==> config.mk <==
export PLATFORM = ihp-sg13g2
export DESIGN_NAME = piso_tx
export DESIGN_NICKNAME = d
export VERILOG_FILES = /design/src/rtl/piso_pkg.sv /design/src/rtl/bit_tick.sv /design/src/rtl/piso_tx.sv
export SDC_FILE = /design/constraint.sdc
export NUM_CORES = 1
export LEC_CHECK = 0
export BUFFER_PORTS_ARGS = -buffer_cell sg13g2_buf_1
export CORE_UTILIZATION = 35
export CTS_CLUSTER_SIZE = 6
export DETAILED_ROUTE_END_ITERATION = 6
export GPL_TIMING_DRIVEN = 0
export PLACE_DENSITY_LB_ADDON = 0.2
export SLEW_MARGIN = 20
export SYNTH_ARGS = -nofsm -noshare
export SYNTH_HDL_FRONTEND = slang
export SYNTH_HIERARCHICAL = 1
export SYNTH_SLANG_ARGS = --single-unit
==> constraint.sdc <==
create_clock -name clk -period 2.7 [get_ports clk]
set_input_delay 0.27 -clock clk [delete_from_list [all_inputs] [get_ports clk]]
set_output_delay 0.27 -clock clk [all_outputs]
set_load 0.02 [all_outputs]
==> src/rtl/piso_pkg.sv <==
// Shared types and constants for the piso_tx serial transmitter.
package piso_pkg;

  typedef enum logic [1:0] {
    IDLE  = 2'd0,
    START = 2'd1,
    DATA  = 2'd2,
    STOP  = 2'd3
  } state_t;

  localparam logic IDLE_LEVEL  = 1'b1;
  localparam logic START_LEVEL = 1'b0;

  function automatic int clog2(input int value);
    int r;
    r = 0;
    while ((1 << r) < value) r = r + 1;
    return r;
  endfunction

endpackage

==> src/rtl/bit_tick.sv <==
// Bit-period divider: one-cycle tick at the end of every DIV-cycle bit period.
module bit_tick
  import piso_pkg::*;
#(
  parameter int DIV = 4
) (
  input  logic clk,
  input  logic ret,
  input  logic clr,
  input  logic en,
  output logic tick
);

  localparam int CW = (clog2(DIV) < 1) ? 1 : clog2(DIV);
  localparam logic [CW-1:0] LAST = CW'(DIV - 1);

  logic [CW-1:0] div_cnt;

  always_ff @(posedge clk or posedge ret) begin
    if (ret) begin
      div_cnt <= '0;
    end else if (clr) begin
      div_cnt <= '0;
    end else if (en) begin
      div_cnt <= (div_cnt == LAST) ? '0 : div_cnt + 1'b1;
    end
  end

  // With DIV=1 the counter sits at 0 and every enabled cycle is a tick.
  assign tick = en && !clr && (div_cnt == LAST);

endmodule

==> src/rtl/piso_tx.sv <==
// Framed parallel-in/serial-out transmitter: start bit, WIDTH data bits LSB-first
// (optionally inverted for the inverting receiver), stop bit; DIV clocks per bit.
module piso_tx
  import piso_pkg::*;
#(
  parameter int WIDTH = 8,
  parameter int DIV   = 4,
  parameter bit INV   = 1'b1
) (
  input  logic             clk,
  input  logic             ret,
  input  logic             pre,
  input  logic             load,
  input  logic [WIDTH-1:0] din,
  output logic             sout,
  output logic             busy,
  output logic             done
);

  localparam int BW = (clog2(WIDTH) < 1) ? 1 : clog2(WIDTH);
  localparam logic [BW-1:0] BIT_LAST = BW'(WIDTH - 1);

  state_t           state;
  logic [WIDTH-1:0] shreg;
  logic [WIDTH-1:0] shifted;
  logic [BW-1:0]    bit_cnt;
  logic             accept;
  logic             tick;

  assign accept  = (state == IDLE) && load && !pre;
  assign shifted = shreg >> 1;

  bit_tick #(.DIV(DIV)) u_tick (
    .clk  (clk),
    .ret  (ret),
    .clr  (pre || accept),
    .en   (state != IDLE),
    .tick (tick)
  );

  always_ff @(posedge clk or posedge ret) begin
    if (ret) begin
      state   <= IDLE;
      shreg   <= '0;
      bit_cnt <= '0;
      sout    <= IDLE_LEVEL;
      busy    <= 1'b0;
      done    <= 1'b0;
    end else begin
      done <= 1'b0;
      if (pre) begin
        state   <= IDLE;
        bit_cnt <= '0;
        sout    <= IDLE_LEVEL;
        busy    <= 1'b0;
      end else begin
        case (state)
          IDLE: begin
            if (load) begin
              shreg   <= din;
              bit_cnt <= '0;
              state   <= START;
              sout    <= START_LEVEL;
              busy    <= 1'b1;
            end
          end
          START: begin
            if (tick) begin
              state <= DATA;
              sout  <= shreg[0] ^ INV;
            end
          end
          DATA: begin
            // Shift so the next data bit is always at shreg[0].
            if (tick) begin
              shreg <= shifted;
              if (bit_cnt == BIT_LAST) begin
                state   <= STOP;
                bit_cnt <= '0;
                sout    <= IDLE_LEVEL;
              end else begin
                bit_cnt <= bit_cnt + 1'b1;
                sout    <= shifted[0] ^ INV;
              end
            end
          end
          STOP: begin
            if (tick) begin
              state <= IDLE;
              busy  <= 1'b0;
              done  <= 1'b1;
            end
          end
          default: state <= IDLE;
        endcase
      end
    end
  end

endmodule

# After elaboration in Yosys (flattened, before gate mapping)
# Cells that the tools add are included.
[classes] n_reduce_logical=19 eq_ne=12 bitwise=3 muxes=31 addsub=2
[op_table] operator="$mux W2" n=9
[op_table] operator="$mux W8" n=2
[op_table] operator="$pmux W8 S2" n=1
[op_table] operator="$ne A3 B3 Y1 const B" n=5
[op_table] operator="$mux W3" n=4
[op_table] operator="$mux W1" n=11
[op_table] operator="$pmux W2 S4" n=1
[op_table] operator="$reduce_and A4 Y1" n=2
[op_table] operator="$eq A2 B2 Y1 const B" n=3
[op_table] operator="$pmux W3 S2" n=1
[op_table] operator="$reduce_and A3 Y1" n=2
[op_table] operator="$reduce_bool A2 Y1" n=3
[op_table] operator="$reduce_bool A3 Y1" n=2
[op_table] operator="$reduce_and A5 Y1" n=1
[op_table] operator="$logic_and A1 B1 Y1" n=4
[op_table] operator="$ne A2 B2 Y1 const B" n=2
[op_table] operator="$reduce_bool A4 Y1" n=1
[op_table] operator="$add A3 B1 Y3 const B" n=1
[op_table] operator="$eq A3 B3 Y1 const B" n=1
[op_table] operator="$not A1 Y1" n=3
[op_table] operator="$pmux W1 S3" n=1
[op_table] operator="$add A2 B1 Y2 const B" n=1
[op_table] operator="$eq A2 B1 Y1 const B" n=1
[op_table] operator="$logic_not A1 Y1" n=2
[op_table] operator="3 further kinds" n=3
[totals] word_cells=74 reg_bits=18

# Longest topological paths before layout
# Gate-level depths: netlist of run 1.
[logic_depth] ltp_word=10 depth_mapped=10 mapped_depth_nobuf=8

# By module
# Netlist of run 1, hierarchy kept.
[modules_own_cells] module="piso_tx" cells_each=84 n_inst=1 area_per_inst_um2=1567.6 seq_area_each_um2=783.8
[modules_own_cells] module="bit_tick" cells_each=10 n_inst=1 area_per_inst_um2=177.8 seq_area_each_um2=98.0

# Worst setup path after synthesis of run 1
# No wires, ideal clock.
[synth_path] kind="reg-to-reg" start="reg state[1]" end="reg shreg[1]" n_path_buf=2 path_stages_with_launch=10 synth_period_minus_slack_ns=1.278 setup_slack_ns=1.422 setup_ns=0.122 required_time_ns=2.578 arrival_time_ns=1.156 path_cell_list="dfrbpq_1 buf_16 or2_2 o21ai_1 nor2b_1 and2_1 mux2_1 nand3_1 buf_4 mux2_1"
[synth_via] elab_chain_cells=9
[synth_rtl] element="start: declaration" line="piso_tx.sv:23" source="state_t state;"
[synth_rtl] element="start signal: assignment" line="piso_tx.sv:43" source="state <= IDLE;"
[synth_rtl] element="start signal: assignment" line="piso_tx.sv:52" source="state <= IDLE;"
[synth_rtl] element="start signal: assignment" line="piso_tx.sv:62" source="state <= START;"
[synth_rtl] element="$logic_not A2 Y1" line="piso_tx.sv:30" source="assign accept = (state == IDLE) && load && !pre;"
[synth_rtl] element="$logic_and A1 B1 Y1 (2 in series)" line="piso_tx.sv:30"
[synth_rtl] element="$logic_or A1 B1 Y1" line="piso_tx.sv:36" source=".clr (pre || accept),"
[synth_rtl] element="$logic_not A1 Y1" line="bit_tick.sv:30" source="assign tick = en && !clr && (div_cnt == LAST);"
[synth_rtl] element="$logic_and A1 B1 Y1 (*) (2 in series)" line="bit_tick.sv:30"
[synth_rtl] element="via tick" line="piso_tx.sv:28" source="logic tick;"
[synth_rtl] element="$ne A2 B2 Y1 (no line) (*)"
[synth_rtl] element="$reduce_and A4 Y1 (no line) (*)"
[synth_rtl] element="end signal: assignment" line="piso_tx.sv:60" source="shreg <= din;"
[synth_rtl] element="end signal: assignment" line="piso_tx.sv:76" source="shreg <= shifted;"
[synth_rtl] element="end: declaration" line="piso_tx.sv:24" source="logic [WIDTH-1:0] shreg;"
# Mark *: on every way through the listed nets, which the timed path passes. The rest lies on a longest branch.
# A chain may end at the register's enable or synchronous reset.

# Worst setup path in the final report of run 1
[layout_path] start="reg state[1]" end="reg shreg[3]"
# Same word-level chain as after synthesis.

==> flow_summary.html, run 1 <==
<table>
<tr><th>Metric</th><th>Value</th></tr>
<tr><th colspan="2">Die</th></tr>
<tr><td>Starting density of the core</td><td>0.3661</td></tr>
<tr><td>Number of primary I/O pins</td><td>15</td></tr>
<tr><td>Die H</td><td>~110 um</td></tr>
<tr><td>Die area</td><td>11160 sq um</td></tr>
<tr><td>Area of the core region</td><td>between 4000 and 5000 sq um</td></tr>
<tr><td>Count of inserted tapcells</td><td>0</td></tr>
<tr><td>Die width</td><td>105.6 um</td></tr>
<tr><td># rows</td><td>18</td></tr>
<tr><th colspan="2">Timing</th></tr>
<tr><td>Total negative setup slack</td><td>0 ns</td></tr>
<tr><td>Setup repair after global routing missed its margin</td><td>no</td></tr>
<tr><td>Worst-margin pin slew</td><td>roughly 0.24 ns</td></tr>
<tr><td>Setup WS post-layout</td><td>about 0.93 ns</td></tr>
<tr><td>Endpoints failing setup</td><td>0</td></tr>
<tr><td>Final max-slew violation count</td><td>0</td></tr>
<tr><td>Hold Fails Final Rpt</td><td>0</td></tr>
<tr><td>Upper clock frequency limit</td><td>about 0.57 GHz</td></tr>
<tr><td>Relative slew slack</td><td>0.9040</td></tr>
<tr><td>Hold slack</td><td>between 0.2 and 0.25 ns</td></tr>
<tr><td>Worst Skew</td><td>between 0.004 and 0.005 ns</td></tr>
<tr><td>Pins over their fanout limit</td><td>0</td></tr>
<tr><td>Clock period minus worst slack</td><td>around 1.8 ns</td></tr>
<tr><td>Final period utilization</td><td>0.6546</td></tr>
<tr><th colspan="2">Place</th></tr>
<tr><td>Final weighted congestion of routability-driven global placement</td><td>approximately 0.45</td></tr>
<tr><td>Number of cells in the design after placement</td><td>113</td></tr>
<tr><td>Detailed placer's ending HPWL</td><td>2043 um</td></tr>
<tr><td>Number of I/O port buffers</td><td>14</td></tr>
<tr><td>Pre-CTS WS</td><td>about 0.94 ns</td></tr>
<tr><th colspan="2">Route</th></tr>
<tr><td>Count of antenna-violating nets left after detailed routing</td><td>0</td></tr>
<tr><td>Vias after detailed routing</td><td>696</td></tr>
<tr><td>Number of violations reported at the end of detailed-routing iteration 0</td><td>50</td></tr>
<tr><td>Average routed wire per standard cell</td><td>22.10 um</td></tr>
<tr><td>Overall routed net length</td><td>roughly 2700 um</td></tr>
<tr><td>Mean number of vias per cell</td><td>around 5.8</td></tr>
<tr><td>DRC violations left</td><td>0</td></tr>
<tr><td>Pre-antenna DRT Iters</td><td>4</td></tr>
<tr><th colspan="2">Power</th></tr>
<tr><td>IR Drop Worst-Case VDD</td><td>about 1.1 mV</td></tr>
<tr><td>Power density over cell area</td><td>between 200 and 300 nW/um^2</td></tr>
<tr><td>Pleak</td><td>roughly 190 nW</td></tr>
<tr><td>Power, Total</td><td>a little under 0.6 mW</td></tr>
<tr><th colspan="2">Hold path</th></tr>
<tr><td>Class of the worst hold path</td><td>in -&gt; reg</td></tr>
<tr><th colspan="2">CTS</th></tr>
<tr><td>Post-CTS Hold Fix Bufs</td><td>0</td></tr>
<tr><td>Clk slew on worst S/H paths</td><td>roughly 0.040 ns</td></tr>
<tr><td>CTS sink cnt</td><td>18</td></tr>
<tr><td>CTS H-Tree Depth</td><td>2</td></tr>
<tr><td>Buffer type at the clock tree root</td><td>sg13g2_buf_4</td></tr>
<tr><td>PostCTS Resize Cnt</td><td>0</td></tr>
<tr><td>TritonCTS buffer count</td><td>5</td></tr>
<tr><td>Buffer count from post-CTS setup fixing</td><td>0</td></tr>
<tr><td>Number of buffers on the longest clock path</td><td>2</td></tr>
<tr><td>Insertion delay to the later sink of the worst-skew pair</td><td>0.19 ns</td></tr>
<tr><td>TritonCTS clock tree</td><td>built</td></tr>
<tr><th colspan="2">Logic synthesis</th></tr>
<tr><td>Post-synthesis net count</td><td>between 100 and 150</td></tr>
<tr><td>Dominant combinational cell family by area after synthesis</td><td>multiplexers</td></tr>
<tr><td>Top flip-flop cell by instance count after synthesis</td><td>sg13g2_dfrbpq_1</td></tr>
<tr><td>Number of unique standard cell types used by synthesis</td><td>23</td></tr>
<tr><td>Syn Area/Cell</td><td>between 15 and 20 sq um</td></tr>
<tr><td>Leading area contributor after synthesis</td><td>sg13g2_dfrbpq_1</td></tr>
<tr><td>Leading cell types by count after synthesis</td><td>sg13g2_dfrbpq_1 (18), sg13g2_mux2_1 (18), sg13g2_inv_1 (10)</td></tr>
<tr><td>Area fraction of the dominant cell type after synthesis</td><td>0.5052</td></tr>
<tr><td>Xor/xnor share of the synthesized area</td><td>0.01663</td></tr>
<tr><td>Simple-gate portion of the synthesized area</td><td>0.1435</td></tr>
<tr><td>Yosys reg bits</td><td>18</td></tr>
<tr><td>Area fraction in compound gates after synthesis</td><td>0.07688</td></tr>
<tr><td>Mapped cell area</td><td>around 1700 sq um</td></tr>
<tr><td>Register area share after synthesis</td><td>0.5052</td></tr>
<tr><td>Mapped Cells</td><td>94</td></tr>
<tr><td>Largest cells by area after synthesis</td><td>sg13g2_dfrbpq_1 (51%), sg13g2_mux2_1 (19%), sg13g2_o21ai_1 (3.6%), sg13g2_inv_1 (3.1%), sg13g2_nor2_1 (2.9%)</td></tr>
<tr><td>Warning count from the yosys run</td><td>4</td></tr>
<tr><td>Mux contribution to synthesized area</td><td>0.1871</td></tr>
<tr><th colspan="2">Worst setup path</th></tr>
<tr><td>CP endpoint kind</td><td>register</td></tr>
<tr><td>Max FO, Critical Path</td><td>8</td></tr>
<tr><td>Cell type of the slowest stage on the worst timing path</td><td>sg13g2_dfrbpq_1</td></tr>
<tr><td>Required time worst endpoint</td><td>about 2.8 ns</td></tr>
<tr><td>Longest individual stage delay on the worst path</td><td>roughly 0.20 ns</td></tr>
<tr><td>Worst Setup Start Kind</td><td>register</td></tr>
<tr><td>Data arrival, critical path</td><td>1.84 ns</td></tr>
<tr><td>Critical Setup Path Class</td><td>reg -&gt; reg</td></tr>
<tr><td>Critical path, cell by cell</td><td>buf_16 -&gt; buf_1 -&gt; or2_2 -&gt; o21ai_1 -&gt; nor2b_1 -&gt; and2_1 -&gt; mux2_1 -&gt; nand3_1 -&gt; buf_4 -&gt; buf_1 -&gt; mux2_1</td></tr>
<tr><th colspan="2">Global routing</th></tr>
<tr><td>Global-route wire length before repair</td><td>about 4500 um</td></tr>
<tr><td>Initial antenna violation count</td><td>0</td></tr>
<tr><td>Combined global-route utilization of all metal layers</td><td>0.03921</td></tr>
<tr><td>Maximum number of pins on one net before global-route repair</td><td>9</td></tr>
<tr><td>Global route overflow</td><td>0</td></tr>
<tr><td>Number of global-route vias before repair</td><td>between 700 and 800</td></tr>
<tr><th colspan="2">Final layout</th></tr>
<tr><td>N_diodes</td><td>0</td></tr>
<tr><td>Number of cells in the finished layout apart from fillers</td><td>between 100 and 150</td></tr>
<tr><td>Fraction of final layout cells with drive strength greater than 1</td><td>0.08333</td></tr>
<tr><td>Growth of design area from synthesis to finish</td><td>12.68%</td></tr>
<tr><td>Number of nets in the layout</td><td>132</td></tr>
<tr><th colspan="2">Outcome</th></tr>
<tr><td>Run status</td><td>finished, final reports clean</td></tr>
<tr><th colspan="2">Flow run</th></tr>
<tr><td># Max-Cap Violations</td><td>0</td></tr>
</table>
==> cell usage in the layout (no fill, tap or decap) <==
cell type	n
sg13g2_o21ai_1	7
sg13g2_mux2_1	18
sg13g2_nand2_1	6
sg13g2_inv_1	12
sg13g2_nor2b_1	2
sg13g2_dfrbpq_1	18
sg13g2_nand2b_2	1
sg13g2_nand4_1	1
sg13g2_buf_2	1
sg13g2_nand2b_1	4
sg13g2_buf_1	19
sg13g2_nor3_1	2
sg13g2_xor2_1	1
sg13g2_xnor2_1	1
sg13g2_nand3_1	2
sg13g2_a22oi_1	2
sg13g2_nor4_1	1
sg13g2_buf_16	1
sg13g2_a21oi_1	4
sg13g2_a21o_1	1
sg13g2_or2_2	1
sg13g2_buf_4	6
sg13g2_nor2_1	7
sg13g2_and2_1	2
==> cell type report <==
type	instances	area [sq um]
buffer	3	68.95
clock buffer	5	72.58
clock inverter	2	10.89
fill	296	2801
inverter	10	54.43
multi-input combinational	63	740.3
sequential	18	881.8
timing repair buffer	19	137.9
==> stage by stage <==
step	instance area, sq um	util
finish	1967	0.4125
detailed placement	1883	0.3950
global route	1967	0.4125
CTS	1967	0.4125
global placement	1847	0.3874
floorplan	1745	-
==> worst max-delay path: cells and delay by family (launching register included) <==
kind	cells	cell delay, ns
AO/OA/AOI/OAI	1	0.16
buffers and inverters	4	0.51
flip-flops	1	0.20
multiplexers	2	0.34
AND/OR/NAND/NOR	4	0.43
==> registers in the layout, indices dropped and copies added (netlist names) <==
register,flops
bit_cnt,3
busy,1
done,1
shreg,8
sout,1
state,2
u_tick/div_cnt,2
==> layer usage <==
layer,GRT usage,routed length [um]
Metal3,0.06159,1161
Metal2,0.1000,1481
Metal4,0,9
Metal5,0,0
==> power breakdown <==
| part | total [mW] | switching [mW] | internal [mW] |
|---|---|---|---|
| Clock | 0.132 | 0.0620 | 0.0702 |
| Combinational | 0.0454 | 0.0202 | 0.0251 |
| Sequential | 0.401 | 0.00973 | 0.392 |
| Total | 0.579 | 0.0919 | 0.487 |
==> final timing paths <==
check | startpoint | to | slack [ns] | cells after the start
max in group asynchronous | ret | shreg[4] | 1.79 | 4
min in group asynchronous | ret | u_tick/div_cnt[1] | 0.31 | 2
min reg2reg | shreg[7] | shreg[7] | 0.28 | 2
max | state[1] | shreg[3] | 0.93 | 11
max reg2reg | state[1] | shreg[3] | 0.93 | 11
min | din[7] | shreg[7] | 0.25 | 3
==> cell families after synthesis <==
kind of cell    count (synthesis)
compound gates                 14
xor+xnor                        2
buf+inv                        13
flops                          18
mux                            18
simple gates                   29
No activity file was read; power rests on OpenSTA's default activity.
==> inputs of run 2 (changes only) <==
--- a/config.mk
+++ b/config.mk
@@ -5,6 +5,7 @@
 export SDC_FILE = /design/constraint.sdc
 export NUM_CORES = 1
 export LEC_CHECK = 0
+export ABC_AREA = 1
 export BUFFER_PORTS_ARGS = -buffer_cell sg13g2_buf_1
 export CORE_UTILIZATION = 35
 export CTS_CLUSTER_SIZE = 6
==> constraint.sdc (replaced) <==
create_clock -name clk -period 1.8 [get_ports clk]
set_input_delay 0.18 -clock clk [delete_from_list [all_inputs] [get_ports clk]]
set_output_delay 0.18 -clock clk [all_outputs]
set_load 0.02 [all_outputs]
==> run 2 against run 1 <==
Net effect:
- register-to-register slack got worse by 0.73 ns
- critical path depth unchanged
- worst hold slack worse by 0.080 ns
- fmax grew 11%
- cell area rose by 5.6%
- combinational power increased to 10 times the previous value
- critical endpoint unchanged
- largest cell class unchanged
==> flow_summary.html, run 2 <==
<table>
<tr><th>Metric</th><th>Value</th></tr>
<tr><th colspan="2">Outcome</th></tr>
<tr><td>Run status</td><td>finished, final reports clean (unchanged)</td></tr>
<tr><th colspan="2">Logic synthesis</th></tr>
<tr><td>Leading cell types by count after synthesis</td><td>sg13g2_nand2_1 (27), sg13g2_dfrbpq_1 (18), sg13g2_o21ai_1 (16) (was sg13g2_dfrbpq_1 (18), sg13g2_mux2_1 (18), sg13g2_inv_1 (10))</td></tr>
<tr><td>Top flip-flop cell by instance count after synthesis</td><td>sg13g2_dfrbpq_1 (unchanged)</td></tr>
<tr><td>Largest cells by area after synthesis</td><td>sg13g2_dfrbpq_1 (47%), sg13g2_nand2_1 (11%), sg13g2_o21ai_1 (7.8%), sg13g2_nand2b_1 (4.9%), sg13g2_nand3_1 (3.9%) (was sg13g2_dfrbpq_1 (51%), sg13g2_mux2_1 (19%), sg13g2_o21ai_1 (3.6%), sg13g2_inv_1 (3.1%), sg13g2_nor2_1 (2.9%))</td></tr>
<tr><td>Area fraction of the dominant cell type after synthesis</td><td>0.4732 (was 0.5052)</td></tr>
<tr><td>Mapped Cells</td><td>130 (was 94)</td></tr>
<tr><td>Dominant combinational cell family by area after synthesis</td><td>simple AND/OR/NAND/NOR gates (was multiplexers)</td></tr>
<tr><td>Warning count from the yosys run</td><td>4 (unchanged)</td></tr>
<tr><td>Number of unique standard cell types used by synthesis</td><td>20 (was 23)</td></tr>
<tr><td>Leading area contributor after synthesis</td><td>sg13g2_dfrbpq_1 (unchanged)</td></tr>
<tr><td>Post-synthesis net count</td><td>142 (was 106)</td></tr>
<tr><td>Register area share after synthesis</td><td>0.4732 (was 0.5052)</td></tr>
<tr><td>Mux contribution to synthesized area</td><td>0 (was 0.1871)</td></tr>
<tr><td>Xor/xnor share of the synthesized area</td><td>0 (was 0.01663)</td></tr>
<tr><td>Area fraction in compound gates after synthesis</td><td>0.1071 (was 0.07688)</td></tr>
<tr><td>Yosys reg bits</td><td>18 (unchanged)</td></tr>
<tr><td>Syn Area/Cell</td><td>14.33 sq um (was 18.57 sq um)</td></tr>
<tr><td>Simple-gate portion of the synthesized area</td><td>0.3320 (was 0.1435)</td></tr>
<tr><td>Most numerous cell in the Yosys netlist</td><td>sg13g2_nand2_1</td></tr>
<tr><td>Mapped cell area</td><td>1863 sq um (was 1745 sq um)</td></tr>
<tr><th colspan="2">Worst setup path</th></tr>
<tr><td>Max FO, Critical Path</td><td>8 (unchanged)</td></tr>
<tr><td>Cell type of the slowest stage on the worst timing path</td><td>sg13g2_dfrbpq_1 (unchanged)</td></tr>
<tr><td>Worst Setup Start Kind</td><td>register (unchanged)</td></tr>
<tr><td>CP endpoint kind</td><td>register (unchanged)</td></tr>
<tr><td>Critical path, cell by cell</td><td>nor2_2 -&gt; inv_1 -&gt; o21ai_1 -&gt; nor2_1 -&gt; nor2_2 -&gt; nand3b_1 -&gt; buf_4 -&gt; buf_16 -&gt; buf_1 -&gt; nand2_2 -&gt; o21ai_1 (was buf_16 -&gt; buf_1 -&gt; or2_2 -&gt; o21ai_1 -&gt; nor2b_1 -&gt; and2_1 -&gt; mux2_1 -&gt; nand3_1 -&gt; buf_4 -&gt; buf_1 -&gt; mux2_1)</td></tr>
<tr><td>Required time worst endpoint</td><td>1.86 ns (was 2.77 ns)</td></tr>
<tr><td>Critical Setup Path Class</td><td>reg -&gt; reg (unchanged)</td></tr>
<tr><td>Longest individual stage delay on the worst path</td><td>0.26 ns (was 0.20 ns)</td></tr>
<tr><td>Data arrival, critical path</td><td>1.65 ns (was 1.84 ns)</td></tr>
<tr><th colspan="2">Power</th></tr>
<tr><td>Net switching power</td><td>0.4299 mW (was 0.09191 mW)</td></tr>
<tr><td>Part of the total power dissipated in sequential elements</td><td>0.557 (was 0.693)</td></tr>
<tr><td>Pleak</td><td>188.1 nW (was 185.2 nW)</td></tr>
<tr><td>Pint</td><td>1.046 mW (was 0.4868 mW)</td></tr>
<tr><td>Switching Share</td><td>0.2913 (was 0.1588)</td></tr>
<tr><td>Fraction of power consumed by combinational cells</td><td>0.309 (was 0.078)</td></tr>
<tr><td>Power density over cell area</td><td>710.5 nW/um^2 (was 294.4 nW/um^2)</td></tr>
<tr><td>Clock power share</td><td>0.134 (was 0.229)</td></tr>
<tr><td>IR Drop Worst-Case VDD</td><td>3.399 mV (was 1.061 mV)</td></tr>
<tr><th colspan="2">CTS</th></tr>
<tr><td>Number of buffers on the longest clock path</td><td>2 (unchanged)</td></tr>
<tr><td>CTS H-Tree Depth</td><td>2 (unchanged)</td></tr>
<tr><td>TritonCTS buffer count</td><td>5 (unchanged)</td></tr>
<tr><td>Post-CTS Hold Fix Bufs</td><td>0 (unchanged)</td></tr>
<tr><td>TritonCTS clock tree</td><td>built (unchanged)</td></tr>
<tr><td>Buffer type at the clock tree root</td><td>sg13g2_buf_4 (unchanged)</td></tr>
<tr><td>PostCTS Resize Cnt</td><td>0 (unchanged)</td></tr>
<tr><td>Insertion delay to the later sink of the worst-skew pair</td><td>0.19 ns (about the same)</td></tr>
<tr><td>Clk slew on worst S/H paths</td><td>0.04 ns (about the same)</td></tr>
<tr><td>Buffer count from post-CTS setup fixing</td><td>0 (unchanged)</td></tr>
<tr><td>CTS sink cnt</td><td>18 (unchanged)</td></tr>
<tr><th colspan="2">Final layout</th></tr>
<tr><td>Area taken by flip-flops and latches</td><td>881.8 sq um (unchanged)</td></tr>
<tr><td>Leading cell types in the layout, fill and taps excluded</td><td>sg13g2_nand2_1 (27), sg13g2_dfrbpq_1 (18), sg13g2_buf_1 (18) (was sg13g2_buf_1 (19), sg13g2_mux2_1 (18), sg13g2_dfrbpq_1 (18))</td></tr>
<tr><td>Register with the most flip-flops</td><td>shreg (unchanged)</td></tr>
<tr><td>N_diodes</td><td>0 (unchanged)</td></tr>
<tr><td>Fillers</td><td>308 (was 296)</td></tr>
<tr><td>Largest registers</td><td>shreg (8), bit_cnt (3) (unchanged)</td></tr>
<tr><td>Fraction of final layout cells with drive strength greater than 1</td><td>0.1290 (was 0.08333)</td></tr>
<tr><td>Max reg flops</td><td>8 (unchanged)</td></tr>
<tr><td>Growth of design area from synthesis to finish</td><td>11.49% (was 12.68%)</td></tr>
<tr><td>Number of nets in the layout</td><td>167 (was 132)</td></tr>
<tr><td>Area used by multi-input combinational logic</td><td>818.3 sq um (was 740.3 sq um)</td></tr>
<tr><td>Most common cell after layout, fill and taps aside</td><td>sg13g2_nand2_1 (was sg13g2_buf_1)</td></tr>
<tr><th colspan="2">Global routing</th></tr>
<tr><td>Global-route wire length before repair</td><td>5191 um (was 4543 um)</td></tr>
<tr><td>Maximum number of pins on one net before global-route repair</td><td>9 (unchanged)</td></tr>
<tr><td>Initial antenna violation count</td><td>0 (unchanged)</td></tr>
<tr><td>Global route overflow</td><td>0 (unchanged)</td></tr>
<tr><td>Number of global-route vias before repair</td><td>914 (was 742)</td></tr>
<tr><td>Combined global-route utilization of all metal layers</td><td>0.04203 (was 0.03921)</td></tr>
<tr><th colspan="2">Timing</th></tr>
<tr><td>Worst-margin pin slew</td><td>0.2480 ns (was 0.2407 ns)</td></tr>
<tr><td>Final period utilization</td><td>0.8859 (was 0.6546)</td></tr>
<tr><td>Pins over their fanout limit</td><td>0 (unchanged)</td></tr>
<tr><td>Clock period minus worst slack</td><td>1.595 ns (was 1.768 ns)</td></tr>
<tr><td>Hold slack</td><td>0.1659 ns (was 0.2464 ns)</td></tr>
<tr><td>Final max-slew violation count</td><td>0 (unchanged)</td></tr>
<tr><td>Total negative setup slack</td><td>0 ns (unchanged)</td></tr>
<tr><td>Hold Fails Final Rpt</td><td>0 (unchanged)</td></tr>
<tr><td>Relative slew slack</td><td>0.9011 (was 0.9040)</td></tr>
<tr><td>Upper clock frequency limit</td><td>0.6271 GHz (was 0.5658 GHz)</td></tr>
<tr><td>Worst Skew</td><td>0.004576 ns (was 0.004268 ns)</td></tr>
<tr><td>Setup repair after global routing missed its margin</td><td>no (unchanged)</td></tr>
<tr><td>Endpoints failing setup</td><td>0 (unchanged)</td></tr>
<tr><th colspan="2">Route</th></tr>
<tr><td>DRC violations left</td><td>0 (unchanged)</td></tr>
<tr><td>Pre-antenna DRT Iters</td><td>3 (was 4)</td></tr>
<tr><td>Overall routed net length</td><td>3099 um (was 2652 um)</td></tr>
<tr><td>Number of violations reported at the end of detailed-routing iteration 0</td><td>62 (was 50)</td></tr>
<tr><td>Mean number of vias per cell</td><td>5.600 (was 5.800)</td></tr>
<tr><td>Count of antenna-violating nets left after detailed routing</td><td>0 (unchanged)</td></tr>
<tr><td>Vias after detailed routing</td><td>868 (was 696)</td></tr>
<tr><td>Average routed wire per standard cell</td><td>19.99 um (was 22.10 um)</td></tr>
<tr><th colspan="2">Die</th></tr>
<tr><td>Die width</td><td>108.0 um (was 105.6 um)</td></tr>
<tr><td>Die H</td><td>108.0 um (was 105.6 um)</td></tr>
<tr><td>Count of inserted tapcells</td><td>0 (unchanged)</td></tr>
<tr><td>Die area</td><td>11660 sq um (was 11160 sq um)</td></tr>
<tr><td># rows</td><td>18 (unchanged)</td></tr>
<tr><td>Number of primary I/O pins</td><td>15 (unchanged)</td></tr>
<tr><td>Starting density of the core</td><td>0.3779 (was 0.3661)</td></tr>
<tr><td>Area of the core region</td><td>4932 sq um (was 4768 sq um)</td></tr>
<tr><th colspan="2">Flow run</th></tr>
<tr><td># Max-Cap Violations</td><td>0 (unchanged)</td></tr>
<tr><th colspan="2">Place</th></tr>
<tr><td>Detailed placer's ending HPWL</td><td>2375 um (was 2043 um)</td></tr>
<tr><td>Number of I/O port buffers</td><td>14 (unchanged)</td></tr>
<tr><td>Final weighted congestion of routability-driven global placement</td><td>0.4699 (was 0.4546)</td></tr>
<tr><th colspan="2">Hold path</th></tr>
<tr><td>Class of the worst hold path</td><td>in -&gt; reg (unchanged)</td></tr>
</table>
[run 2: changes by cell type after synthesis, moves of 5 or more]
cell	change
sg13g2_mux2_1	-18
sg13g2_nand2b_1	+6
sg13g2_nand2_1	+21
sg13g2_nand3_1	+6
sg13g2_o21ai_1	+9
sg13g2_nand2_2	+5
[run 2: area by class of cell]
class,instances,area share
sequential,18,0.4245
timing repair buffer,18,0.06288
clock inverter,2,0.005240
buffer,3,0.03581
clock buffer,5,0.03493
multi-input combinational,94,0.3939
inverter,15,0.04279
[run 2: cell families after synthesis]
group,after synthesis
buffers and inverters,18
AO/OA/AOI/OAI,22
flip-flops,18
AND/OR/NAND/NOR,72
[run 2: worst paths after layout]
| kind | cells past startpoint | to | from | slack [ns] |
|---|---|---|---|---|
| setup / recovery | 11 | shreg[3] | state[1] | 0.21 |
| hold / removal | 3 | shreg[7] | din[7] | 0.17 |
| setup reg to reg | 11 | shreg[3] | state[1] | 0.21 |
| hold reg to reg | 2 | busy | busy | 0.29 |
| max in group asynchronous | 4 | shreg[3] | ret | 0.99 |
| min in group asynchronous | 2 | state[1] | ret | 0.22 |
[run 2: power groups by stage]
stage	clock network [mW]	registers [mW]	logic, mW
floorplan	0	0.813	0.361
detailed placement	0	0.827	0.459
CTS	0.204	0.824	0.460
global placement	0	0.826	0.442
finish	0.198	0.822	0.456
global route	0.226	0.837	0.520
[run 2: critical path: cells and delay by family (launching register included)]
family,cells,cell delay (ns)
AOI/OAI and AO/OA,2,0.21
buffers and inverters,4,0.49
DFF,1,0.26
and+or+nand+nor,5,0.51
[run 2: per-stage QoR]
stage          power, mW  instance area [sq um]  utilization  std cells  setup WS [ns]
5_1_grt            1.583                   2077       0.4213        155        0.01703
2_1_floorplan      1.173                   1863            -        130         0.6043
4_1_cts            1.488                   2077       0.4213        155         0.1944
3_3_place_gp       1.268                   1965       0.3985        144         0.4136
3_5_place_dp       1.285                   1994       0.4043        148         0.2234
6_report           1.476                   2077       0.4213        155         0.2053
[run 2: metal layers]
layer / vias to the layer above / track usage / wire [um]
Metal1: 479 / - / -
Metal2: 376 / 0.09869 / 1574
Metal3: 13 / 0.07044 / 1441
Metal4: 0 / 0.002541 / 84
Metal5: - / 0 / 0
